## src/rtl/stepdown_discharge_pkg.sv

```systemverilog
// Shared types and default constants for the
// stepdown output discharge sequencer.
package stepdown_discharge_pkg;

  typedef enum logic [2:0] {
    ST_IDLE,
    ST_DEGLITCH,
    ST_DISCHARGE,
    ST_DONE,
    ST_TIMEOUT
  } dis_state_t;

  localparam int DEF_DEG_CYC  = 16;
  localparam int DEF_PER_CYC  = 8;
  localparam int DEF_ON_CYC   = 6;
  localparam int DEF_DONE_CYC = 4;
  localparam int DEF_MAX_CYC  = 4096;
  localparam int DEF_CNT_W    = 12;

endpackage

```

## src/rtl/pebble_sync2.sv

```systemverilog
// Two-flop synchroniser for asynchronous control
// inputs, with a selectable reset value.
module pebble_sync2 #(
  parameter logic RST_VAL = 1'b0
) (
  input  logic clk,
  input  logic rst_n,
  input  logic d,
  output logic q
);

  logic meta_q;
  logic sync_q;

  always_ff @(posedge clk or negedge rst_n) begin
    if (!rst_n) begin
      meta_q <= RST_VAL;
      sync_q <= RST_VAL;
    end else begin
      meta_q <= d;
      sync_q <= meta_q;
    end
  end

  assign q = sync_q;

endmodule

```

## src/rtl/stepdown_discharge_ctrl.sv

```systemverilog
// Discharge sequencer: deglitches the disable, chops the
// discharge switch and ends on vout_low or timeout.
module stepdown_discharge_ctrl
  import stepdown_discharge_pkg::*;
#(
  parameter int DEG_CYC  = DEF_DEG_CYC,
  parameter int PER_CYC  = DEF_PER_CYC,
  parameter int ON_CYC   = DEF_ON_CYC,
  parameter int DONE_CYC = DEF_DONE_CYC,
  parameter int MAX_CYC  = DEF_MAX_CYC,
  parameter int CNT_W    = DEF_CNT_W
) (
  input  logic clk,
  input  logic rst_n,
  input  logic en,
  input  logic vout_low,
  input  logic uvlo_n,
  input  logic fault_clr,
  output logic dis_arm,
  output logic dis_pulse,
  output logic busy,
  output logic done,
  output logic fault
);

  localparam logic [7:0] DEG_LAST = 8'(DEG_CYC);
  localparam logic [7:0] PER_LAST = 8'(PER_CYC - 1);
  localparam logic [7:0] ON_LIM   = 8'(ON_CYC);
  localparam logic [3:0] RUN_LAST = 4'(DONE_CYC);
  localparam logic [CNT_W-1:0] TO_LAST =
    CNT_W'(MAX_CYC - 1);

  logic en_s;
  logic vout_low_s;
  logic uvlo_n_s;

  pebble_sync2 #(.RST_VAL(1'b1)) u_sync_en (
    .clk(clk), .rst_n(rst_n), .d(en), .q(en_s)
  );
  pebble_sync2 #(.RST_VAL(1'b0)) u_sync_vl (
    .clk(clk), .rst_n(rst_n), .d(vout_low),
    .q(vout_low_s)
  );
  pebble_sync2 #(.RST_VAL(1'b0)) u_sync_uv (
    .clk(clk), .rst_n(rst_n), .d(uvlo_n),
    .q(uvlo_n_s)
  );

  dis_state_t       state_q, state_d;
  logic [7:0]       deg_q, deg_d;
  logic [7:0]       chop_q, chop_d;
  logic [CNT_W-1:0] to_q, to_d;
  logic [3:0]       run_q, run_d;
  logic fault_q, fault_d;
  logic arm_q, arm_d;
  logic pulse_q, pulse_d;
  logic busy_q, busy_d;
  logic done_q, done_d;

  always_comb begin
    state_d = state_q;
    deg_d   = deg_q;
    chop_d  = chop_q;
    to_d    = to_q;
    run_d   = run_q;
    fault_d = fault_q;
    if (fault_clr) fault_d = 1'b0;
    if (!uvlo_n_s) begin
      state_d = ST_IDLE;
    end else begin
      unique case (state_q)
        ST_IDLE: begin
          if (!en_s) begin
            state_d = ST_DEGLITCH;
            deg_d   = 8'd1;
          end
        end
        ST_DEGLITCH: begin
          if (en_s) begin
            state_d = ST_IDLE;
          end else if (deg_q == DEG_LAST) begin
            state_d = ST_DISCHARGE;
            chop_d  = 8'd0;
            to_d    = '0;
            run_d   = 4'd0;
          end else begin
            deg_d = deg_q + 8'd1;
          end
        end
        ST_DISCHARGE: begin
          // Done is tested first so it wins a tie with timeout
          if (en_s) begin
            state_d = ST_IDLE;
          end else if (run_q == RUN_LAST) begin
            state_d = ST_DONE;
          end else if (to_q == TO_LAST) begin
            state_d = ST_TIMEOUT;
            fault_d = 1'b1;
          end else begin
            chop_d = (chop_q == PER_LAST) ?
                     8'd0 : chop_q + 8'd1;
            to_d   = to_q + CNT_W'(1);
            run_d  = vout_low_s ? run_q + 4'd1 : 4'd0;
          end
        end
        ST_DONE, ST_TIMEOUT: begin
          if (en_s) state_d = ST_IDLE;
        end
        default: state_d = ST_IDLE;
      endcase
    end
    arm_d   = (state_d == ST_DISCHARGE);
    pulse_d = arm_d && (chop_d < ON_LIM);
    busy_d  = (state_d == ST_DEGLITCH) ||
              (state_d == ST_DISCHARGE);
    done_d  = (state_d == ST_DONE);
  end

  always_ff @(posedge clk or negedge rst_n) begin
    if (!rst_n) begin
      state_q <= ST_IDLE;
      deg_q   <= 8'd0;
      chop_q  <= 8'd0;
      to_q    <= '0;
      run_q   <= 4'd0;
      fault_q <= 1'b0;
      arm_q   <= 1'b0;
      pulse_q <= 1'b0;
      busy_q  <= 1'b0;
      done_q  <= 1'b0;
    end else begin
      state_q <= state_d;
      deg_q   <= deg_d;
      chop_q  <= chop_d;
      to_q    <= to_d;
      run_q   <= run_d;
      fault_q <= fault_d;
      arm_q   <= arm_d;
      pulse_q <= pulse_d;
      busy_q  <= busy_d;
      done_q  <= done_d;
    end
  end

  assign dis_arm   = arm_q;
  assign dis_pulse = pulse_q;
  assign busy      = busy_q;
  assign done      = done_q;
  assign fault     = fault_q;

endmodule
```

## config.mk

```make
export PLATFORM = asap7
export DESIGN_NAME = stepdown_discharge_ctrl
export DESIGN_NICKNAME = d
export VERILOG_FILES = /design/src/rtl/stepdown_discharge_pkg.sv /design/src/rtl/pebble_sync2.sv /design/src/rtl/stepdown_discharge_ctrl.sv
export SDC_FILE = /design/constraint.sdc
export NUM_CORES = 1
export LEC_CHECK = 0
export BUFFER_PORTS_ARGS = -buffer_cell BUFx2_ASAP7_75t_R
export CELL_PAD_IN_SITES_DETAIL_PLACEMENT = 0
export CELL_PAD_IN_SITES_GLOBAL_PLACEMENT = 1
export CORE_ASPECT_RATIO = 1.2
export CORE_MARGIN = 2.5
export CORE_UTILIZATION = 36
export CORNER = TC
export CTS_BUF_LIST = BUFx2_ASAP7_75t_R
export DETAILED_ROUTE_END_ITERATION = 8
export GPL_ROUTABILITY_DRIVEN = 0
export PLACE_DENSITY = 0.74
export SETUP_SLACK_MARGIN = 50.0
export SLEW_MARGIN = 0
export SYNTH_ARGS = -nofsm -noshare
export SYNTH_HDL_FRONTEND = slang
export SYNTH_SLANG_ARGS = --single-unit
```

## constraint.sdc

```tcl
# times in ps, capacitances in fF
create_clock -name clk -period 410 [get_ports clk]
set_input_delay 41 -clock clk [delete_from_list [all_inputs] [get_ports clk]]
set_output_delay 41 -clock clk [all_outputs]
set_load 5 [all_outputs]
```

# --- Word level (Yosys, flattened, before mapping) ---
# Index checks and enable logic that the tools add are counted.
# Widths: inputs -> output; s select.
totals:
  input_bits: 6
  elab_cells: 87
  ff_bits: 46
classes:
  eq_ne: 18
  muxes: 40
  n_reduce_logical: 8
  add_sub_neg: 4
  order_cmp: 1
ops:
  columns: ["op", "n"]
  rows:
  - ["$mux 8", 10]
  - ["$mux 12", 5]
  - ["$pmux 8 s2", 2]
  - ["$mux 3", 8]
  - ["$mux 4", 6]
  - ["$pmux 12 s2", 1]
  - ["$add 8x1->8 const B", 2]
  - ["$ne 2x2->1 const B", 7]
  - ["$add 12x1->12 const B", 1]
  - ["$eq 12x12->1 const B", 1]
  - ["$eq 3x2->1 const B", 4]
  - ["$pmux 3 s4", 1]
  - ["$eq 8x3->1 const B", 1]
  - ["$eq 8x5->1 const B", 1]
  - ["$lt 8x3->1 const B", 1]
  - ["$pmux 4 s2", 1]
  - ["$reduce_and 7->1", 1]
  - ["$eq 3x1->1 const B", 2]
  - ["$mux 1", 6]
  - ["$reduce_and 5->1", 1]
  - ["$add 4x1->4 const B", 1]
  - ["$eq 4x3->1 const B", 1]
  - ["$reduce_bool 2->1", 2]
  - ["$eq 3x3->1 const B", 1]
  - ["other kinds (4)", 4]

# --- Logic depth before layout (Yosys ltp) ---
# Gate-level depths: netlist of run 1.
depth:
  ltp_word: 9
  depth_mapped: 9

# --- Cells and area by module ---
# Synthesis of run 1 repeated with hierarchy kept, for this count alone.
hier_totals:
  hier_cells: 286
  hier_area_um2: 40.139
modules_own_cells:
  columns: ["mod", "instances", "area_per_inst_um2", "cells_per_inst"]
  rows:
  - ["stepdown_discharge_ctrl", 1, 37.296, 271]
  - ["pebble_sync2", 3, 0.948, 5]

# --- Worst setup path after synthesis of run 1 ---
# No wires, ideal clock.
synth_timing:
  path_type: "register to register"
  startpoint: "register to_q[2]"
  endpoint: "register to_q[11]"
  arrival_ps: 333.5
  path_stages_with_launch: 10
  setup_time_ps: 18.8
  path_slack_ps: 57.7
  n_path_buf: 3
  required_time_ps: 391.2
  path_cell_list: "DFFASRHQNx1 -> OR5x1 -> BUFx6f -> OR3x1 -> BUFx6f -> AO21x2 -> NAND3x2 -> BUFx3 -> AO21x1 -> OA21x2"
synth_via:
  elab_chain_cells: 5
  elab_cells_between_ends: 8
  classes_between: "add/sub (1); eq/ne (2); mux (4); reduce/logical (1)"
synth_rtl:
  columns: ["item", "line_no", "source"]
  rows:
  - ["from (decl)", "stepdown_discharge_ctrl.sv:52", "logic [CNT_W-1:0] to_q, to_d;"]
  - ["from (signal assigned)", "stepdown_discharge_ctrl.sv:135", "to_q <= to_d;"]
  - ["$add 12x1->12", "stepdown_discharge_ctrl.sv:102", "to_d = to_q + CNT_W'(1);"]
  - ["$mux 12", "stepdown_discharge_ctrl.sv:96", "end else if (to_q == TO_LAST) begin"]
  - ["$mux 12", "stepdown_discharge_ctrl.sv:94", "end else if (run_q == RUN_LAST) begin"]
  - ["$mux 12", "stepdown_discharge_ctrl.sv:92", "if (en_s) begin"]
  - ["$pmux 12 s2", "stepdown_discharge_ctrl.sv:71", "unique case (state_q)"]
# Parallel ways exist; a longest one is shown, timed or not. The select of a mux whose other input is x is not followed.
# A chain may end at the register's enable or synchronous reset.

# --- Worst setup path after layout of run 1 ---
layout_timing:
  startpoint: "register to_q[3]"
  endpoint: "register pulse_q (netlist: dis_pulse)"
layout_via:
  elab_chain_cells: 8
  elab_cells_between_ends: 14
  classes_between: "order compare (1); eq/ne (2); mux (10); reduce/logical (1)"
layout_rtl:
  columns: ["item", "line_no", "source"]
  rows:
  - ["$eq 12x12->1", "stepdown_discharge_ctrl.sv:96", null]
  - ["$mux 3", "stepdown_discharge_ctrl.sv:96", null]
  - ["$mux 3", "stepdown_discharge_ctrl.sv:94", null]
  - ["$mux 3", "stepdown_discharge_ctrl.sv:92", null]
  - ["$pmux 3 s4", "stepdown_discharge_ctrl.sv:71", null]
  - ["$mux 3", "stepdown_discharge_ctrl.sv:68", "if (!uvlo_n_s) begin"]
  - ["$eq 3x2->1", "stepdown_discharge_ctrl.sv:112", "arm_d = (state_d == ST_DISCHARGE);"]
  - ["net arm_d", "stepdown_discharge_ctrl.sv:55", "logic arm_q, arm_d;"]
  - ["$logic_and 1x1->1", "stepdown_discharge_ctrl.sv:113", "pulse_d = arm_d && (chop_d < ON_LIM);"]
  - ["net pulse_d", "stepdown_discharge_ctrl.sv:56", "logic pulse_q, pulse_d;"]
  - ["to (signal assigned)", "stepdown_discharge_ctrl.sv:139", "pulse_q <= pulse_d;"]
  - ["to (decl)", "stepdown_discharge_ctrl.sv:56", null]
# The timed path passes the listed nets, and every way through them passes these cells.

==> results of run 1 <==
==> cell usage after synthesis, types with 3 or more instances <==
cell type    instances  area [um2]
AND2x2               8       0.700
AND3x1              12        1.05
AND4x1               5       0.510
AND5x1               4       0.467
AO21x1              18        1.57
AO31x2               3       0.700
AO32x1               3       0.350
BUFx2                6       0.437
DFFASRHQNx1         46        17.4
INVx1               32        1.40
NAND2x1             13        1.14
NOR2x1              11       0.962
OA21x2              20        2.04
OAI21x1             18        2.10
OR2x2                4       0.350
OR3x1               17        1.49
OR4x1               12        1.22
OR5x1                4       0.467
==> worst max-delay path, cell delays in order, from the launching register on <==
cell         delay (ps)
DFFASRHQNx1          82
OR5x1                56
OR3x2                51
AO21x2               38
NAND3x2              29
INVx5                19
OA211x2              39
AND5x2               24
==> cell type report <==
class | instances | area [um2] | share of cell area, %
clock buffers | 6 | 0.437 | 0.990
clock inverters | 2 | 0.117 | 0.264
inverters | 33 | 1.50 | 3.40
multi-input cells | 167 | 17.7 | 40.1
flip-flops and latches | 46 | 17.4 | 39.5
well taps | 80 | 2.33 | 5.28
tie cells | 46 | 2.01 | 4.55
repair buffers | 33 | 2.64 | 5.97
==> through the flow <==
stage / setup slack [ps] / instance area, um2 / total power (W) / hold slack (ps)
6_report: 65.3 / 44.2 / 0.000178 / 9.88
5_1_grt: 52.1 / 44.2 / 0.000187 / 4.70
4_1_cts: 53.5 / 43.6 / 0.000178 / 8.75
3_5_place_dp: 50.2 / 42.4 / 0.000121 / 46.6
3_3_place_gp: 51.9 / 42.4 / 0.000121 / 46.6
2_1_floorplan: 57.7 / 39.5 / 0.000115 / 14.3
==> state kept, by name (all words and copies together) (netlist names), 3 cells and up <==
signal	count
to_q	12
deg_q	8
chop_q	8
run_q	4
state_q	3
==> routing by layer <==
layer  global-route usage, %  up-vias
M6                         0        0
M3                      7.45       83
M1                         -     1007
M7                         0        -
M5                     0.928        0
M4                      1.50        7
M2                      7.61     1479
==> cell usage in the layout (no fill, tap or decap), types with 2 or more instances in the layout <==
cell          n
AND2x2        8
AND3x1       12
AND4x1        5
AND5x1        4
AO21x1       18
AO31x2        3
AO32x1        3
AOI21x1       2
BUFx2        23
BUFx3        16
DFFASRHQNx1  46
INVx1        32
INVx2         2
NAND2x1      12
NAND3x1       2
NOR2x1       11
OA211x2       2
OA21x2       20
OAI21x1      18
OR2x2         4
OR3x1        15
OR3x2         2
OR4x1        12
OR5x1         4
TIEHIx1      46
==> kinds of logic after synthesis <==
group,after synthesis
compound gates,70
xor+xnor,2
flops,46
simple gates,95
buf+inv,43
other cells,1
==> power groups by stage <==
stage	combinational, W	sequential, W	clock, W
2_1_floorplan	0.0000208	0.0000942	0
3_3_place_gp	0.0000258	0.0000951	0
3_5_place_dp	0.0000261	0.0000951	0
4_1_cts	0.0000273	0.0000920	0.0000591
5_1_grt	0.0000320	0.0000914	0.0000637
6_report	0.0000301	0.0000909	0.0000575
==> worst paths after layout <==
check	start	endpoint	slack (ps)	cells past startpoint
min in group asynchronous	rst_n	to_q[7]$_DFFE_PN0P_	17	1
setup reg to reg	to_q[3]$_DFFE_PN0P_	dis_pulse$_DFF_PN0_	65	7
max in group asynchronous	rst_n	u_sync_en.q$_DFF_PN1_	298	1
hold / removal	en	u_sync_en.meta_q$_DFF_PN1_	10	3
hold reg to reg	u_sync_en.meta_q$_DFF_PN1_	u_sync_en.q$_DFF_PN1_	44	1
setup / recovery	to_q[3]$_DFFE_PN0P_	dis_pulse$_DFF_PN0_	65	7
==> what timing repair did <==
action                                  CTS  global route
endpoints found under the setup margin    6             8
hold buffers                              7             0
hold endpoints to repair                  4             0
pin swaps                                 0             1
resized for setup                         2             1
setup buffers                             1             6
==> results by group, run 1 <==
Placement
  • Post-DP HPWL: 496 um
  • Cells after DPL: 391
  • # port buffers: 10

Drt
  • ANT nets after route: 0
  • M3 WL post-DR: 347 um
  • Top layer in use: M5
  • Via count: 2576
  • Routed M4 length: 55 um
  • M2 WL: 264 um
  • First DRT Iteration DRCs: 34
  • Via/cell ratio: 6.24
  • WL/cell: 1.64 um
  • Routed wire length: 679 um
  • DRT Pass-1 Iters: 4
  • DRC viols: 0

Yosys
  • Ys flop type: DFFASRHQNx1
  • Post-synthesis instance total: 257
  • Post-synthesis register bit count: 46
  • Largest family of logic cells by synthesized area: simple AND/OR/NAND/NOR gates
  • Cell Area, Synth: 37.5 um2
  • Adder-cell share of the synthesized area: 0%
  • XOR/XNOR Fraction of Synth Area: 0.855%
  • Sequential fraction of the synthesis area: 46.5%
  • Avg Cell Area, Syn: 0.146 um2
  • Synth async-reset ratio: 100%
  • Post-synthesis simple-gate area fraction: 25.1%
  • Post-synthesis compound-gate area fraction: 21.0%
  • Yosys warning total: 1
  • Count of unique library cells instantiated by Yosys: 34

Floorplanning
  • Chip height: 16.2 um
  • DIE AREA: 232 um2
  • Core Rows: 40
  • Starting Density: 37.6%
  • Die W: 14.3 um
  • IO Pins: 11
  • Core area: 99.7 um2

Power and ir drop
  • Int Pwr: 0.000115 W
  • PwrDens: 4040 nW/um2
  • Sequential power share: 50.9%
  • Switching portion of total power: 35.4%
  • NetSw: 0.0000631 W
  • Combinational share of power: 16.8%
  • Clk network pwr share: 32.2%
  • Maximum VDD drop: 0.00119 V
  • Pleak: 31.7 nW

Timing
  • Final setup fails: 0
  • Slew Viols, Final: 0
  • Worst slew pin tran: 206 ps
  • Setup TNS: 0 ps
  • Rel. slew slack: 35.8%
  • Fin crit share: 84.1%
  • Final min period: 345 ps
  • F_max: 2.90 GHz
  • Final Hold Viols: 0
  • Final clock skew: 7.19 ps
  • Unrepaired setup endpoints after global routing: false

Setup path
  • Worst setup EP type: flip-flop
  • Crit Path Category: reg -> reg
  • Startpoint types: flip-flop
  • Crit-path max FO: 9
  • Critical Path AT: 399 ps
  • Critical Path RT: 465 ps

Finish
  • Fraction of layout cells with a size suffix above 1: 26.7%
  • Final Util: 44.3%
  • Final Net Count: 338
  • Post-route non-filler standard cell count: 413
  • Fillers: 531
  • ANT cells: 0
  • Area Growth Syn to Fin: 17.8%

Global routing
  • First-pass GRT wire length: 1.14 mm
  • Gr usage total: 3.61%
  • Vias in the first global route: 2450
  • Total grt overflow: 0
  • Largest net degree at the start of global routing: 47

Run status
  • Outcome: complete, no violations

Clocking
  • Worst-path clk slew: 43 ps
  • Clock tree sinks: 46
  • Clock buffer depth: 2
  • H-tree level count: 2
  • CTS tree: built
  • Inserted Clock Buffers: 5
  • CTS root buf: BUFx2
  • Clock latency on the worst-skew pair: 57 ps

Job
  • Max-cap violations: 0

Hold path
  • Min-Delay Path Class: in -> reg
Power figures use the tool's default switching activity.
==> inputs of run 2 (changes only) <==
--- a/config.mk
+++ b/config.mk
@@ -15,7 +15,7 @@
 export CTS_BUF_LIST = BUFx2_ASAP7_75t_R
 export DETAILED_ROUTE_END_ITERATION = 8
 export GPL_ROUTABILITY_DRIVEN = 0
-export PLACE_DENSITY = 0.74
+export PLACE_DENSITY = 0.76
 export SETUP_SLACK_MARGIN = 50.0
 export SLEW_MARGIN = 0
 export SYNTH_ARGS = -nofsm -noshare
==> constraint.sdc (replaced) <==
# times in ps, capacitances in fF
create_clock -name clk -period 280 [get_ports clk]
set_input_delay 28 -clock clk [delete_from_list [all_inputs] [get_ports clk]]
set_output_delay 28 -clock clk [all_outputs]
set_load 5 [all_outputs]
==> results by group, run 2 (synthesized netlist as in run 1, its figures left out) <==
Run status
  • Outcome: complete, but fails checks
  • Failing checks: negative hold slack, negative setup slack

Finish
  • Fin area: 51.5 um2 (+17%)
  • Max FFs per register: 12 (unchanged)
  • Post-route non-filler standard cell count: 487 (+18%)
  • Commonest non-fill, non-tap cell in the layout: BUFx3
  • Biggest regs: to_q x12, chop_q x8, deg_q x8
  • Final Util: 51.7% (+7.4 points)
  • Multi-input gate area: 18.0 um2 (+1.6%)
  • ANT cells: 0 (unchanged)
  • Area Growth Syn to Fin: 37.4%
  • Fillers: 520 (-2.1%)
  • Final Net Count: 412 (+22%)
  • Register area: 17.4 um2 (unchanged)
  • Most frequent cells in the layout: 74 x BUFx3, 46 x DFFASRHQNx1, 46 x TIEHIx1, 28 x INVx1, 27 x BUFx2
  • Register bank with the most flops: to_q
  • Fraction of layout cells with a size suffix above 1: 41.5% (+15 points)

Power and ir drop
  • NetSw: 0.0000964 W (+53%)
  • Pleak: 47.7 nW (+51%)
  • PwrDens: 5330 nW/um2 (+32%)
  • Maximum VDD drop: 0.00228 V (+91%)
  • Combinational share of power: 22.5% (+5.7 points)
  • Sequential power share: 47.2% (-3.7 points)
  • Int Pwr: 0.000179 W (+55%)
  • Switching portion of total power: 35.0% (-0.34 points)
  • Clk network pwr share: 30.3% (-1.9 points)

Floorplanning
  • Core Rows: 40 (unchanged)
  • DIE AREA: 232 um2 (unchanged)
  • Die W: 14.3 um (unchanged)
  • Core area: 99.7 um2 (unchanged)
  • IO Pins: 11 (unchanged)
  • Chip height: 16.2 um (unchanged)
  • Starting Density: 37.6% (unchanged)

Timing
  • Fin crit share: 113% (+29 points)
  • Unrepaired setup endpoints after global routing: true
  • Worst slew pin tran: 141 ps (-64.6 ps)
  • Final clock skew: 5.17 ps (-2.02 ps)
  • Final Hold Viols: 1 (+1)
  • Final worst setup slack: -35.9 ps (-101 ps)
  • Rel. slew slack: 56.0% (+20 points)
  • F_max: 3.17 GHz (+9.1%)
  • Final min period: 316 ps (-28.8 ps)
  • Hold slack: -0.0580 ps (-9.94 ps)
  • Final setup fails: 29 (+29)
  • Slew Viols, Final: 0 (unchanged)

Global routing
  • Vias in the first global route: 2729 (+11%)
  • Largest net degree at the start of global routing: 30 (-36%)
  • Total grt overflow: 0 (unchanged)
  • Gr usage total: 3.93% (+0.32 points)
  • First-pass GRT wire length: 1.24 mm (+9.0%)

Setup path
  • Critical-path cell list: OR5x1, OR3x2, BUFx6f, NAND2x2, OR5x1, AO32x1, AND5x2
  • Crit path largest cell delay: 68 ps (-13 ps)
  • Worst path bufs/invs: 1 (unchanged)
  • Cell family with most CP delay: simple AND/OR/NAND/NOR gates
  • Worst setup EP type: flip-flop
  • Startpoint types: flip-flop
  • Crit-path max FO: 6 (-3)
  • Top cell by count, worst path: OR5x1
  • Crit-path slowest cell: DFFASRHQNx1
  • Crit Path Category: reg -> reg
  • Critical Path RT: 320 ps (-145 ps)
  • Critical Path AT: 355 ps (-44 ps)

Hold path
  • Min-Delay Path Class: in -> async

Clocking
  • CTS root buf: BUFx2
  • Clock latency on the worst-skew pair: 56 ps (about the same)
  • Clock tree sinks: 46 (unchanged)
  • Clock buffer depth: 2 (unchanged)
  • CTS tree: built
  • H-tree level count: 2 (unchanged)
  • Worst-path clk slew: 41 ps (-2 ps)
  • Inserted Clock Buffers: 5 (unchanged)

Drt
  • Via/cell ratio: 5.97 (-4.2%)
  • DRC viols: 0 (unchanged)
  • Routed M4 length: 50 um (-9.1%)
  • DRT Pass-1 Iters: 4 (unchanged)
  • ANT nets after route: 0 (unchanged)
  • First DRT Iteration DRCs: 82 (+140%)
  • M2 WL: 285 um (+8.0%)
  • M3 WL post-DR: 393 um (+13%)
  • Via count: 2909 (+13%)
  • Top layer in use: M5
  • Routed wire length: 739 um (+8.8%)
  • WL/cell: 1.52 um (-7.7%)

Placement
  • Cells after DPL: 451 (+15%)
  • Post-DP HPWL: 565 um (+14%)
  • Placed cell area: 48.1 um2 (+13%)
  • # port buffers: 10 (unchanged)

Job
  • Max-cap violations: 0 (unchanged)
==> run 2: per-stage QoR <==
step                TNS, ps  total power, W  setup slack [ps]
floorplan             -1135        0.000169             -63.6
global placement       -452        0.000192             -35.6
detailed placement     -531        0.000192             -40.2
CTS                    -717        0.000277             -40.9
global route           -779        0.000287             -44.1
finish                 -527        0.000275             -35.9
==> run 2: area by class of cell <==
| cell class | count | area share [%] |
|---|---|---|
| clock inverter | 3 | 0.368 |
| tie | 46 | 3.90 |
| multi-input combinational | 167 | 34.9 |
| inverter | 33 | 3.06 |
| tap | 80 | 4.53 |
| timing repair buffer | 107 | 18.7 |
| clock buffer | 5 | 0.707 |
| sequential | 46 | 33.8 |
==> run 2: power groups by stage <==
stage | Clock (W) | Sequential [W] | Combinational [W]
after global routing | 0.0000917 | 0.000130 | 0.0000652
after floorplan | 0 | 0.000138 | 0.0000307
after CTS | 0.0000854 | 0.000130 | 0.0000616
after detailed placement | 0 | 0.000134 | 0.0000577
after global placement | 0 | 0.000134 | 0.0000572
final | 0.0000833 | 0.000130 | 0.0000617
==> run 2: repair_timing <==
item,in CTS,in global routing
gates resized for setup,14,2
pin swaps,19,11
hold buffers,11,1
setup buffers,10,5
hold endpoints to repair,30,1
gates cloned,1,0
setup endpoints to repair,40,40
==> run 2: worst paths after layout <==
path	startpoint	endpoint	slack, ps	cells past startpoint
setup / recovery	to_q[4]$_DFFE_PN0P_	dis_pulse$_DFF_PN0_	-36	7
setup reg to reg	to_q[4]$_DFFE_PN0P_	dis_pulse$_DFF_PN0_	-36	7
max in group asynchronous	rst_n	deg_q[4]$_DFFE_PN0P_	202	3
min in group clk	vout_low	u_sync_vl.meta_q$_DFF_PN0_	15	4
hold / removal	rst_n	to_q[8]$_DFFE_PN0P_	-0.06	2
hold reg to reg	u_sync_uv.meta_q$_DFF_PN0_	u_sync_uv.q$_DFF_PN0_	44	1
==> run 2: worst reg2reg max path: stages (launching register included) <==
cell and delay (ps):
DFFASRHQNx1 68, OR5x1 54, OR3x2 45, BUFx6f 24, NAND2x2 15, OR5x1 25, AO32x1 28, AND5x2 41
==> run 2: per-layer routing <==
layer	track usage, %	vias to the layer above
M7	0	-
M6	0	0
M5	0.877	0
M4	1.39	7
M3	8.35	90
M2	8.32	1657
M1	-	1155
